==> src/rtl/led_pkg.sv <==
// led_pkg: shared mode encodings and breathing state type for the LED output stage
package led_pkg;
  localparam logic [1:0] MODE_PASS   = 2'b00;
  localparam logic [1:0] MODE_FIXED  = 2'b01;
  localparam logic [1:0] MODE_BREATH = 2'b10;
  localparam logic [1:0] MODE_OFF    = 2'b11;
  typedef enum logic {UP, DOWN} breath_e;
endpackage

==> src/rtl/led_breath_pwm_if.sv <==
// led_breath_pwm_if: pattern/mode/duty inputs and LED drive outputs of the LED output stage
interface led_breath_pwm_if #(parameter int PWM_BITS = 8);
  logic [3:0]          led_in;
  logic [1:0]          mode;
  logic [PWM_BITS-1:0] duty;
  logic [3:0]          pio_led;
  logic [PWM_BITS-1:0] level;
  logic                period_tick;
  modport master(output led_in, mode, duty, input pio_led, level, period_tick);
  modport slave(input led_in, mode, duty, output pio_led, level, period_tick);
endinterface

==> src/rtl/led_pwm_timebase.sv <==
// led_pwm_timebase: free-running PWM counter, end-of-period tick and breathing step strobe
module led_pwm_timebase #(
  parameter int PWM_BITS     = 8,
  parameter int STEP_PERIODS = 1024
) (
  input  logic                clk,
  input  logic                rst,
  output logic [PWM_BITS-1:0] pwm_cnt_o,
  output logic                period_tick_o,
  output logic                step_en_o
);
  localparam int SW = STEP_PERIODS > 1 ? $clog2(STEP_PERIODS) : 1;
  localparam logic [SW-1:0] STEP_LAST = SW'(STEP_PERIODS - 1);
  logic [PWM_BITS-1:0] pwm_cnt_q;
  logic                period_tick_q;
  logic [SW-1:0]       step_cnt_q, step_cnt_d;
  assign step_en_o     = period_tick_q && step_cnt_q == STEP_LAST;
  assign step_cnt_d    = step_en_o ? '0 : step_cnt_q + SW'(period_tick_q);
  assign pwm_cnt_o     = pwm_cnt_q;
  assign period_tick_o = period_tick_q;
  always_ff @(posedge clk) begin
    if (rst) begin
      pwm_cnt_q     <= '0;
      period_tick_q <= 1'b0;
      step_cnt_q    <= '0;
    end else begin
      pwm_cnt_q     <= pwm_cnt_q + PWM_BITS'(1);
      period_tick_q <= &pwm_cnt_q;
      step_cnt_q    <= step_cnt_d;
    end
  end
endmodule

==> src/rtl/led_breath_pwm.sv <==
// led_breath_pwm: LED pin driver with pass-through, fixed-duty PWM and triangle breathing
module led_breath_pwm import led_pkg::*; #(
  parameter int PWM_BITS     = 8,
  parameter int STEP_PERIODS = 1024
) (
  input logic             clk,
  input logic             rst,
  led_breath_pwm_if.slave bus
);
  localparam logic [PWM_BITS-1:0] MAX = '1;
  logic [PWM_BITS-1:0] pwm_cnt;
  logic                period_tick, step_en, boundary;
  breath_e             state_q, state_d;
  logic [PWM_BITS-1:0] level_q, level_d, act_duty_q, act_duty_d;
  logic [1:0]          act_mode_q, act_mode_d;
  logic [3:0]          pio_q, pio_d;
  led_pwm_timebase #(.PWM_BITS(PWM_BITS), .STEP_PERIODS(STEP_PERIODS)) u_tb (
    .clk(clk), .rst(rst), .pwm_cnt_o(pwm_cnt), .period_tick_o(period_tick), .step_en_o(step_en)
  );
  assign boundary = pwm_cnt == MAX;
  always_comb begin
    state_d = state_q;
    level_d = level_q;
    if (step_en && act_mode_q == MODE_BREATH) begin
      if (state_q == UP) begin
        state_d = level_q == MAX ? DOWN : UP;
        level_d = level_q == MAX ? MAX - PWM_BITS'(1) : level_q + PWM_BITS'(1);
      end else begin
        state_d = level_q == '0 ? UP : DOWN;
        level_d = level_q == '0 ? PWM_BITS'(1) : level_q - PWM_BITS'(1);
      end
    end
  end
  // Mode and duty only change at the period boundary so the pins never see a runt pulse
  assign act_mode_d = boundary ? bus.mode : act_mode_q;
  assign act_duty_d = boundary && bus.mode == MODE_FIXED  ? bus.duty :
                      boundary && bus.mode == MODE_BREATH ? level_q  : act_duty_q;
  assign pio_d = act_mode_q == MODE_PASS ? bus.led_in :
                 act_mode_q == MODE_OFF  ? 4'b0000    : bus.led_in & {4{pwm_cnt < act_duty_q}};
  always_ff @(posedge clk) begin
    if (rst) begin
      state_q    <= UP;
      level_q    <= '0;
      act_mode_q <= MODE_PASS;
      act_duty_q <= '0;
      pio_q      <= '0;
    end else begin
      state_q    <= state_d;
      level_q    <= level_d;
      act_mode_q <= act_mode_d;
      act_duty_q <= act_duty_d;
      pio_q      <= pio_d;
    end
  end
  assign bus.pio_led     = pio_q;
  assign bus.level       = level_q;
  assign bus.period_tick = period_tick;
endmodule

==> src/flat_wrapper.sv <==
// flat-port wrapper written by rule: the top's interface ports become plain ports
module led_breath_pwm_flat import led_pkg::*;
#(
  parameter int PWM_BITS     = 8,
  parameter int STEP_PERIODS = 1024
)
  (clk, rst, bus_led_in, bus_mode, bus_duty, bus_pio_led, bus_level, bus_period_tick);
  led_breath_pwm_if #(.PWM_BITS(PWM_BITS)) bus_i ();
  input logic clk;
  input logic rst;
  input wire logic [$bits(bus_i.led_in)-1:0] bus_led_in;
  input wire logic [$bits(bus_i.mode)-1:0] bus_mode;
  input wire logic [$bits(bus_i.duty)-1:0] bus_duty;
  output wire logic [$bits(bus_i.pio_led)-1:0] bus_pio_led;
  output wire logic [$bits(bus_i.level)-1:0] bus_level;
  output wire logic [$bits(bus_i.period_tick)-1:0] bus_period_tick;
  assign bus_i.led_in = bus_led_in;
  assign bus_i.mode = bus_mode;
  assign bus_i.duty = bus_duty;
  assign bus_pio_led = bus_i.pio_led;
  assign bus_level = bus_i.level;
  assign bus_period_tick = bus_i.period_tick;
  led_breath_pwm #(.PWM_BITS(PWM_BITS), .STEP_PERIODS(STEP_PERIODS)) u_core (.clk(clk), .rst(rst), .bus(bus_i));
endmodule
==> config.mk <==
export PLATFORM = ihp-sg13g2
export DESIGN_NAME = led_breath_pwm_flat
export DESIGN_NICKNAME = d
export VERILOG_FILES = /design/src/rtl/led_pkg.sv /design/src/rtl/led_breath_pwm_if.sv /design/src/rtl/led_pwm_timebase.sv /design/src/rtl/led_breath_pwm.sv /design/src/flat_wrapper.sv
export SDC_FILE = /design/constraint.sdc
export NUM_CORES = 1
export LEC_CHECK = 0
export BUFFER_PORTS_ARGS = -buffer_cell sg13g2_buf_2
export CORE_MARGIN = 24
export CORE_UTILIZATION = 53
export DETAILED_ROUTE_END_ITERATION = 12
export GPL_TIMING_DRIVEN = 0
export HOLD_SLACK_MARGIN = 0.12
export PLACE_DENSITY = 0.78
export SKIP_LAST_GASP = 1
export SYNTH_ARGS = -nofsm -noshare
export SYNTH_HDL_FRONTEND = slang
export SYNTH_HIERARCHICAL = 1
export SYNTH_SLANG_ARGS = --single-unit
==> constraint.sdc <==
create_clock -name clk -period 1.4 [get_ports clk]
set_input_delay 0.28 -clock clk [delete_from_list [all_inputs] [get_ports clk]]
set_output_delay 0.28 -clock clk [all_outputs]
set_load 0.01 [all_outputs]
==> results of run 1 <==
[worst max-delay path: cells and delay by family (launching register included)]
family                 cells  cell delay (ps)
buffers and inverters      9              650
muxes                      1              170
and+or+nand+nor            2              240
DFF                        1              190
[cell type report]
cell class / count / area [um^2]
Inverter: 16 / 87.09
Buffer: 11 / 147.0
Tie cell: 42 / 304.8
Clock inverter: 6 / 32.66
Fill cell: 403 / 2468
Multi-Input combinational cell: 219 / 2163
Timing Repair Buffer: 63 / 524.4
Sequential cell: 42 / 2072
Clock buffer: 9 / 130.6
[Yosys cell counts, drive strengths merged (3+ instances only)]
cell and number:
and4 3, nand3 8, or2 3, nor4 4, a21o 6, nand2b 3, nand4 7, dfrbpq 42
xor2 8, and2 5, o21ai 21, nand3b 4, mux2 6, inv 16, nor2 37, nor3 11
nand2 35, a21oi 32, xnor2 4, nor2b 11, a221oi 4, buf 11
[through the flow]
| step | hold slack (ps) | setup WS [ps] | TNS [ps] |
|---|---|---|---|
| floorplan | 282.4 | 15.89 | 0 |
| global placement | 303.8 | -157.6 | -749.6 |
| detailed placement | 310.5 | -308.6 | -1610 |
| CTS | 194.8 | 9.589 | 0 |
| global route | 185.7 | -70.58 | -384.6 |
| finish | 207.2 | 29.90 | 0 |
[layer usage]
metal	up-vias	wire length [um]	track usage, %
Metal1	1219	-	-
Metal2	1013	4408	15.41
Metal3	64	3548	9.431
Metal4	4	349	0
Metal5	-	26	0
[where the power goes]
group / internal [mW] / switching, mW
logic: 0.0275 / 0.0453
registers: 1.63 / 0.00786
clock network: 0.249 / 0.276
total: 1.91 / 0.329
[flip-flops by register name (all words and copies together) (netlist names)]
signal                     cells
u_core/u_tb/step_cnt_q        10
u_core/act_duty_q              8
u_core/bus.level               8
u_core/u_tb/pwm_cnt_o          8
u_core/bus.pio_led             4
u_core/act_mode_q              2
u_core/state_q                 1
u_core/u_tb/period_tick_o      1
[worst max path at each step]
stage          cells past startpoint                              endpoint
6_report                          12  u_core/u_tb/step_cnt_q[9]$_SDFF_PP0_
5_1_grt                           10      u_core/bus.level[1]$_SDFFE_PP0P_
4_1_cts                            5      u_core/bus.level[1]$_SDFFE_PP0P_
3_5_place_dp                       9      u_core/bus.level[1]$_SDFFE_PP0P_
3_3_place_gp                       8      u_core/bus.level[1]$_SDFFE_PP0P_
2_1_floorplan                      8      u_core/bus.level[1]$_SDFFE_PP0P_
[cell families (layout without fill, tap and decap cells)]
| group | after synthesis | count (layout) | share of synthesized area, % |
|---|---|---|---|
| flip-flops | 42 | 42 | 46.55 |
| multiplexers | 6 | 6 | 2.463 |
| XOR/XNOR | 12 | 12 | 3.941 |
| AO/OA/AOI/OAI | 65 | 65 | 14.41 |
| buffers and inverters | 27 | 105 | 5.296 |
| other | 2 | 42 | 0.3284 |
| AND/OR/NAND/NOR | 136 | 136 | 27.01 |
[repair_timing]
item / in CTS / in global routing
resized for setup: 15 / 4
pin swaps: 7 / 9
setup buffers: 20 / 5
endpoints found under the setup margin: 9 / 10
hold endpoints to repair: 0 / 0
==> flow_summary_export.csv, run 1 <==
group,metric,value,unit
outcome,status,"finished, final reports clean",
grt,grt_usage,6.040,%
floorplanning,start_util,55.74,%
sta,fin_crit_sh,97.86,%
worst_hold_path,hold_start,"bus_led_in[2]",
final_layout,fin_util,68.88,%
detailed_routing,ant_nets,0,
detailed_routing,vias,2300,
final_layout,final_cells,408,
final_layout,layout_commonest_cell,"tiehi",
worst_setup_path,worstSetupEndpointType,"register",
synth,ys_warn_count,5,
sta,drv_slew,0,
place,gp_congestion,0.5195,
cts,cts.clk_slew.worst_paths,50,ps
cts,cts_root_buf,"buf_4",
synth,yosysUniqueCellTypes,32,
sta,fin_worst_skew,7.133,ps
cts,clk_path_buf_depth,2,
place,place_area,5051,um^2
run,cap_violations,0,
grt,grt_pass1_wl,13490,um
sta,post-route-min-period,1370,ps
detailed_routing,wl,8333,um
cts,postCtsHoldBufs,0,
synth,avgSynthCellArea,15.24,um^2
synth,yosysTopAreaCellShare,46.55,%
sta,setup_violations,0,
worst_setup_path,r2r_setup_slack,30,ps
worst_setup_path,crit_start,"u_core/u_tb/period_tick_o$_SDFF_PP0_",
place,dp.final_hpwl,6199,um
power,p_leak,177.4,nW
floorplanning,n_tap_cell,0,
final_layout,nets,420,
worst_setup_path,critPathMaxStageDelay,190,ps
grt,overflow,0,
worst_setup_path,arrival,1480,ps
grt,grt_pass1_vias,2274,
sta,rsz0062_at_grt,"yes",
worst_setup_path,slowest_stage,"dfrbpq_2",
synth,synth_top_area_cell,"dfrbpq_1",
sta,tightest_slew,362.5,ps
synth,syn_inst,290,
synth,netlist_area,4420,um^2
sta,drv_fanout,0,
floorplanning,dieArea,19410,um^2
final_layout,n_antenna_cell,0,
floorplanning,io_pins,29,
worst_hold_path,min_delay_worst_endpoint,"u_core/bus.pio_led[2]$_SDFF_PP0_",
cts,htree_levels,3,
synth,synth_seq_area_share,46.55,%
final_layout,area_growth,23.56,%
cts,cts_made_buffers,9,
detailed_routing,wl_per_cell,20.42,um
worst_setup_path,cp_data_required_time,1510,ps
worst_hold_path,hold_path_class,"in2reg",
final_layout,drive_gt1_share,15.20,%
floorplanning,placementRows,23,
grt,grt_max_degree,9,
cts,cts_sinks,42,
sta,hold_viol,0,
place,place_inst,370,
synth,synth_ff_type,"dfrbpq_1",
detailed_routing,drt-vias-per-instance,5.637,
final_layout,final_cell_mix,"tiehi (42), buf_1 (40), nor2_1 (35)",
detailed_routing,drc,0,
worst_setup_path,rr_worst_depth,12,
worst_setup_path,worstSetupPathType,"reg2reg",
worst_setup_path,r2r-end,"u_core/u_tb/step_cnt_q[9]$_SDFF_PP0_",
cts,clock_latency,220,ps
worst_setup_path,cp_cell_sequence,"nand4_1 > buf_1 > buf_1 > buf_1 > buf_1 > buf_1 > buf_1 > buf_1 > buf_1 > buf_1 > nor3_2 > mux2_1",
grt,antenna_found_initial,0,
power,power_density,409.9,nW/um^2
worst_hold_path,hold_depth,3,
power,max-vdd-ir-drop,0.004377,V
worst_setup_path,crit_fanout,3,
worst_setup_path,reg2reg_from,"u_core/u_tb/period_tick_o$_SDFF_PP0_",
floorplanning,die_h,139.3,um
worst_setup_path,critPathLaunchType,"register",
sta,slew_headroom,85.54,%
worst_setup_path,critPathMostFrequentCell,"buf_1",
place,place.port_buffers,28,
synth,ys_seq_elements,42,
floorplanning,core,7929,um^2
sta,max_freq,0.7299,GHz
floorplanning,die_w,139.3,um
detailed_routing,firstDrtPassIters,4,
detailed_routing,drtIter0Drc,164,
cts,cts_tree,"done",
power,finalPower,2.239,mW
final_layout,final_cell_area,5461,um^2
synth,ys_top_cells_by_area,"dfrbpq_1 (47%), a21oi_1 (6.6%), nor2_1 (6.1%)",
(Power assumes the default switching activity.)
==> inputs of run 2 (changes only) <==
- CORE_UTILIZATION: 53 -> 30
- PLACE_DENSITY: 0.78 -> default
==> run 2 against run 1 <==
Against the previous run:
- clock power about the same
- largest cell class unchanged
- non-clock buffer count is 13 higher
- via count increased by 3.3%
- sequential cell count unchanged
- utilization fell by 30 points
- hold slack worse by 10 ps
- clock skew decreased by 4.3 ps
- register-to-register slack got worse by 30 ps
- final area rose by 1.9%
- critical path depth is 7 lower
==> flow_summary_export.csv, run 2 (synthesis results as in run 1) <==
group,metric,value,unit
outcome,status,"finished, final reports clean",
sta,fin_crit_sh,99.85,%
grt,grt_usage,4.757,%
place,dp.final_hpwl,6631,um
sta,drv_slew,0,
worst_setup_path,reg2reg_from,"u_core/bus.level[2]$_SDFFE_PP0P_",
grt,overflow,0,
worst_setup_path,crit_start,"u_core/bus.level[2]$_SDFFE_PP0P_",
sta,fin_ws,2.094,ps
floorplanning,placementRows,31,
final_layout,final_cells,421,
worst_setup_path,arrival,1510,ps
floorplanning,core,14170,um^2
worst_setup_path,r2r-end,"u_core/bus.level[1]$_SDFFE_PP0P_",
grt,gr-usage-metal2,12.96,%
worst_setup_path,crit_fanout,8,
worst_setup_path,cp-endpoint,"u_core/bus.level[1]$_SDFFE_PP0P_",
worst_setup_path,critPathLaunchType,"register",
final_layout,layout_commonest_cell,"buf_1",
worst_setup_path,rr_worst_depth,5,
sta,fin_worst_skew,2.860,ps
worst_setup_path,worstSetupPathType,"reg2reg",
sta,setup_violations,0,
detailed_routing,drtIter0Drc,119,
place,gp_congestion,0.4888,
worst_setup_path,cp.depth,5,
final_layout,largest_reg_flops,10,
cts,postCtsHoldBufs,0,
detailed_routing,wl_per_cell,22.58,um
floorplanning,start_util,31.18,%
final_layout,drive_gt1_share,15.68,%
run,cap_violations,0,
power,max-vdd-ir-drop,0.004582,V
grt,grt_pass1_vias,2452,
detailed_routing,wl,9505,um
cts,cts_made_buffers,9,
cts,htree_levels,3,
final_layout,n_antenna_cell,0,
worst_setup_path,critPathMaxStageDelay,320,ps
final_layout,final_cell_mix,"buf_1 (51), tiehi (42), nor2_1 (34), dfrbpq_1 (34), nand2_1 (32)",
floorplanning,n_tap_cell,0,
grt,metal3_usage,6.783,%
sta,rsz0062_at_grt,"yes",
detailed_routing,firstDrtPassIters,4,
detailed_routing,drc,0,
cts,cts_sinks,42,
final_layout,regMostFlops,"u_core/u_tb/step_cnt_q",
final_layout,fin_util,39.25,%
worst_setup_path,slowest_stage,"nand4_1",
place,place.port_buffers,28,
grt,antenna_found_initial,0,
grt,use_metal4,0,%
power,p_leak,553.7,nW
grt,grt_busiest_layer,"Metal2",
worst_setup_path,crit_buf_inv,0,
cts,cts.clk_slew.worst_paths,40,ps
floorplanning,dieArea,28690,um^2
worst_setup_path,cp_data_required_time,1510,ps
grt,grt_max_degree,9,
floorplanning,io_pins,29,
floorplanning,die_h,169.4,um
detailed_routing,vias,2376,
grt,grt_pass1_wl,15610,um
detailed_routing,ant_nets,0,
sta,holdWs,197.0,ps
sta,drv_fanout,0,
sta,tightest_slew,377.3,ps
final_layout,nets,433,
cts,clk_path_buf_depth,2,
detailed_routing,drt-vias-per-instance,5.644,
sta,post-route-min-period,1398,ps
place,post-place-ws,-323.7,ps
sta,hold_viol,0,
power,power_density,403.4,nW/um^2
final_layout,area_growth,25.86,%
sta,slew_headroom,84.95,%
floorplanning,die_w,169.4,um
worst_setup_path,critPathTopFamily,"simple AND/OR/NAND/NOR gates",
cts,cts_root_buf,"buf_4",
worst_setup_path,cp_cell_sequence,"nand4_1 > nor3_1 > nor4_2 > or4_1 > a21oi_1",
worst_setup_path,worstSetupEndpointType,"register",
cts,cts_tree,"done",
sta,max_freq,0.7154,GHz
worst_hold_path,hold_path_class,"in2reg",
cts,clock_latency,230,ps
worst_setup_path,r2r_setup_slack,2,ps
place,place_inst,370,
==> run 2: changes by cell type in the layout (fill, tap and decap cells not counted) <==
cell | before | now
buf_2 | 29 | 31
nand2_1 | 34 | 32
nand2_2 | 1 | 3
nor3_2 | 4 | 3
buf_1 | 40 | 51
nor3_1 | 7 | 8
nor2_2 | 2 | 3
nor2_1 | 35 | 34
==> run 2: worst min path at each step <==
stage	from	to	slack (ps)	depth (start not counted)
detailed placement	u_core/u_tb/step_cnt_q[7]$_SDFF_PP0_	u_core/u_tb/step_cnt_q[7]$_SDFF_PP0_	300	2
global placement	u_core/act_duty_q[0]$_SDFFE_PP0P_	u_core/act_duty_q[0]$_SDFFE_PP0P_	300	2
finish	bus_led_in[2]	u_core/bus.pio_led[2]$_SDFF_PP0_	200	3
floorplan	u_core/act_duty_q[0]$_SDFFE_PP0P_	u_core/act_duty_q[0]$_SDFFE_PP0P_	280	2
global route	bus_led_in[1]	u_core/bus.pio_led[1]$_SDFF_PP0_	160	3
CTS	bus_led_in[2]	u_core/bus.pio_led[2]$_SDFF_PP0_	180	3
==> run 2: worst reg2reg max path: cells and delay by family (launching register included) <==
kind,cells,stage delay [ps]
AO/OA/AOI/OAI,1,70
AND/OR/NAND/NOR,4,910
flip-flops,1,300
==> run 2: per-stage QoR <==
step / cell area (um^2) / setup TNS [ps] / power, mW
2_1_floorplan: 4710 / 0 / 1.698
3_3_place_gp: 4964 / -1120 / 1.729
3_5_place_dp: 5051 / -1820 / 1.734
4_1_cts: 5527 / -25.85 / 2.266
5_1_grt: 5563 / -551.3 / 2.330
6_report: 5563 / 0 / 2.244
==> run 2: power by group <==
part	switching, mW	total (mW)	internal [mW]
combinational	0.0470	0.0745	0.0275
clock	0.279	0.528	0.249
sequential	0.00869	1.64	1.63
total	0.334	2.24	1.91
==> run 2: routing by layer <==
| metal | wire length (um) | vias up |
|---|---|---|
| Metal2 | 5197 | 1045 |
| Metal5 | 0 | - |
| Metal1 | - | 1243 |
| Metal3 | 3790 | 88 |
| Metal4 | 517 | 0 |
==> run 2: cell type report <==
cell class	instances	area (um^2)
fill	933	8611
multi-input combinational	219	2166
sequential	42	2072
timing repair buffer	76	622.3
tie	42	304.8
buffer	11	147.0
clock buffer	9	130.6
inverter	16	87.09
clock inverter	6	32.66
==> run 2: what timing repair did <==
action / 4_1_cts / 5_1_grt
setup buffers: 38 / 9
endpoints found under the setup margin: 9 / 12
endpoints found under the hold margin: 0 / 0
gates resized for setup: 14 / 8
pin swaps: 5 / 13
==> inputs of run 3 (changes only) <==
- CAP_MARGIN: default -> 20
- SYNTH_HIERARCHICAL: 1 -> default
==> run 3 against run 2 <==
Against the previous run:
- sequential share of layout area grew 1.1 points
- utilization is 1.5 points lower
- first-iteration DRC count up 92%
- critical path depth rose by 3
- sequential cell count unchanged
- final cell count down 4.0%
- global-route usage down 0.50 points
- highest routed layer unchanged
==> flow_summary_export.csv, run 3 <==
group,metric,value,unit
outcome,status,"finished, final reports clean",
sta,fin_worst_skew,5.654,ps
grt,use_metal4,0,%
final_layout,n_antenna_cell,0,
floorplanning,die_h,170.4,um
final_layout,final_cell_mix,"nor2_1 (51), tiehi (42), dfrbpq_1 (37)",
worst_setup_path,cp.depth,8,
synth,synth_comb_area_leader,"simple AND/OR/NAND/NOR gates",
worst_setup_path,crit_fanout,8,
worst_setup_path,crit_buf_inv,3,
grt,gr-usage-metal2,10.43,%
power,power_density,425.9,nW/um^2
synth,synth.area.mux_share,0,%
synth,yosysTopAreaCellShare,45.79,%
synth,netlist_top_cells_count,"nor2_1 (51), dfrbpq_1 (42), a21oi_1 (19)",
synth,netlist_area,4494,um^2
detailed_routing,wl_metal3,4035,um
final_layout,drive_gt1_share,14.11,%
worst_setup_path,rr_worst_depth,8,
worst_setup_path,arrival,1430,ps
sta,fin_crit_sh,94.77,%
cts,cts_root_buf,"buf_4",
worst_setup_path,critPathMaxStageDelay,250,ps
sta,drv_slew,0,
floorplanning,io_pins,29,
final_layout,regMostFlops,"u_core.u_tb.step_cnt_q",
sta,max_freq,0.7537,GHz
synth,syn_inst,300,
grt,grt_max_degree,9,
sta,holdWs,198.1,ps
worst_setup_path,cp_cell_sequence,"nand4_1 > buf_4 > or4_2 > buf_4 > buf_4 > nor3_1 > nand2_1 > a21oi_1",
synth,synth-simple-area-share,30.04,%
final_layout,area_growth,20.02,%
cts,cts_tree,"done",
worst_hold_path,hold_path_class,"in2reg",
worst_setup_path,slowest_stage,"or4_2",
grt,overflow,0,
grt,metal3_usage,6.977,%
sta,post-route-min-period,1327,ps
worst_setup_path,worstSetupPathType,"reg2reg",
worst_hold_path,hold_depth,2,
final_layout,largest_reg_flops,10,
final_layout,final_cells,404,
sta,hold_viol,0,
synth,synth_ff_type,"dfrbpq_1",
synth,synth-compound-area-share,12.10,%
grt,grt_pass1_wl,14030,um
detailed_routing,drt-vias-per-instance,5.587,
sta,setup_violations,0,
synth,yosysUniqueCellTypes,33,
detailed_routing,dr_wl_metal4,130,um
sta,rsz0062_at_grt,"yes",
worst_setup_path,critPathMostFrequentCell,"buf_4",
grt,grt_busiest_layer,"Metal2",
worst_setup_path,worstSetupEndpointType,"register",
place,gp_congestion,0.4923,
synth,synthMostInstantiatedCell,"nor2_1",
floorplanning,n_tap_cell,0,
sta,slew_headroom,90.36,%
final_layout,num-fill-cells,948,
place,place.port_buffers,26,
grt,antenna_found_initial,0,
cts,clk_path_buf_depth,2,
place,place_inst,386,
cts,cts_made_buffers,9,
power,max-vdd-ir-drop,0.006194,V
cts,clock_latency,230,ps
detailed_routing,drc,0,
run,cap_violations,0,
floorplanning,placementRows,31,
detailed_routing,vias,2257,
synth,synth_top_area_cell,"dfrbpq_1",
synth,synth_xor_area_share,6.137,%
worst_setup_path,critPathLaunchType,"register",
final_layout,nets,416,
final_layout,layout_commonest_cell,"nor2_1",
synth,ys_warn_count,1,
detailed_routing,wl_per_cell,21.63,um
detailed_routing,drtIter0Drc,228,
cts,htree_levels,3,
power,p_leak,566.5,nW
cts,cts.clk_slew.worst_paths,40,ps
detailed_routing,ant_nets,0,
synth,ys_seq_elements,42,
worst_setup_path,critPathTopFamily,"simple AND/OR/NAND/NOR gates",
synth,avgSynthCellArea,14.98,um^2
grt,grt_pass1_vias,2319,
floorplanning,die_w,170.4,um
floorplanning,core,14290,um^2
floorplanning,start_util,31.46,%
cts,cts_sinks,42,
synth,ys_top_cells_by_area,"dfrbpq_1 (46%), nor2_1 (8.2%), a21oi_1 (3.8%)",
synth,synth_seq_area_share,45.79,%
place,dp.final_hpwl,6695,um
sta,fin_setup_tns,0,ps
floorplanning,dieArea,29030,um^2
grt,grt_usage,4.260,%
detailed_routing,wl_metal2,4574,um
detailed_routing,wl,8740,um
sta,tightest_slew,241.7,ps
sta,drv_fanout,0,
worst_setup_path,cp_data_required_time,1500,ps
detailed_routing,firstDrtPassIters,4,
==> run 3: path summary, 6_finish.rpt <==
path | from | endpoint | slack, ps
max | u_core.u_tb.step_cnt_q[1]$_SDFF_PP0_ | u_core.bus.level[6]$_SDFFE_PP0P_ | 70
min reg2reg | u_core.u_tb.pwm_cnt_o[0]$_SDFF_PP0_ | u_core.u_tb.pwm_cnt_o[0]$_SDFF_PP0_ | 300
min | bus_led_in[0] | u_core.bus.pio_led[0]$_SDFF_PP0_ | 200
max reg2reg | u_core.u_tb.step_cnt_q[1]$_SDFF_PP0_ | u_core.bus.level[6]$_SDFFE_PP0P_ | 70
==> run 3: what timing repair did <==
action,CTS,global route
hold buffers,0,0
gates resized for setup,1,11
setup buffers,0,3
setup endpoints to repair,4,11
pin swaps,0,4
==> run 3: routing by layer <==
layer,part of all wire (%),vias up
Metal1,-,1229
Metal2,52,989
Metal3,46,39
Metal4,1.5,0
Metal5,0,-
==> run 3: kinds of logic (layout without fill, tap and decap cells) <==
logic type,after synthesis,count (layout)
AO/OA/AOI/OAI,54,54
XOR/XNOR,19,19
buffers and inverters,35,98
flip-flops,42,42
other,1,42
AND/OR/NAND/NOR,149,149
==> run 3: worst register-to-register path, stage delays in order, from the launching register on <==
cell      delay [ps]
dfrbpq_1         210
nand4_1          140
buf_4            120
or4_2            250
buf_4             90
buf_4            100
nor3_1           140
nand2_1           80
a21oi_1           80
==> run 3: final cells by class <==
cell class / count / area [um^2] / area share, %
Multi-Input combinational cell: 222 / 2179 / 40.40
Clock inverter: 6 / 32.66 / 0.6054
Tie cell: 42 / 304.8 / 5.651
Clock buffer: 9 / 130.6 / 2.422
Timing Repair Buffer: 48 / 420.9 / 7.804
Sequential cell: 42 / 2067 / 38.31
Buffer: 19 / 172.4 / 3.195
Inverter: 16 / 87.09 / 1.615
==> run 3: through the flow <==
step / power (mW) / utilization (%) / area, um^2 / setup WS [ps]
2_1_floorplan: 1.736 / - / 4792 / 218.8
3_3_place_gp: 1.772 / 35.19 / 5028 / -2.707
3_5_place_dp: 1.779 / 36.16 / 5166 / -25.50
4_1_cts: 2.314 / 37.31 / 5331 / 0.03531
5_1_grt: 2.386 / 37.76 / 5394 / -11.52
6_report: 2.297 / 37.76 / 5394 / 73.16
==> run 3: where the power goes <==
part / total [mW] / switching (mW) / internal, mW
clock: 0.536 / 0.287 / 0.249
sequential: 1.65 / 0.00822 / 1.64
combinational: 0.116 / 0.0655 / 0.0501
total: 2.30 / 0.360 / 1.94
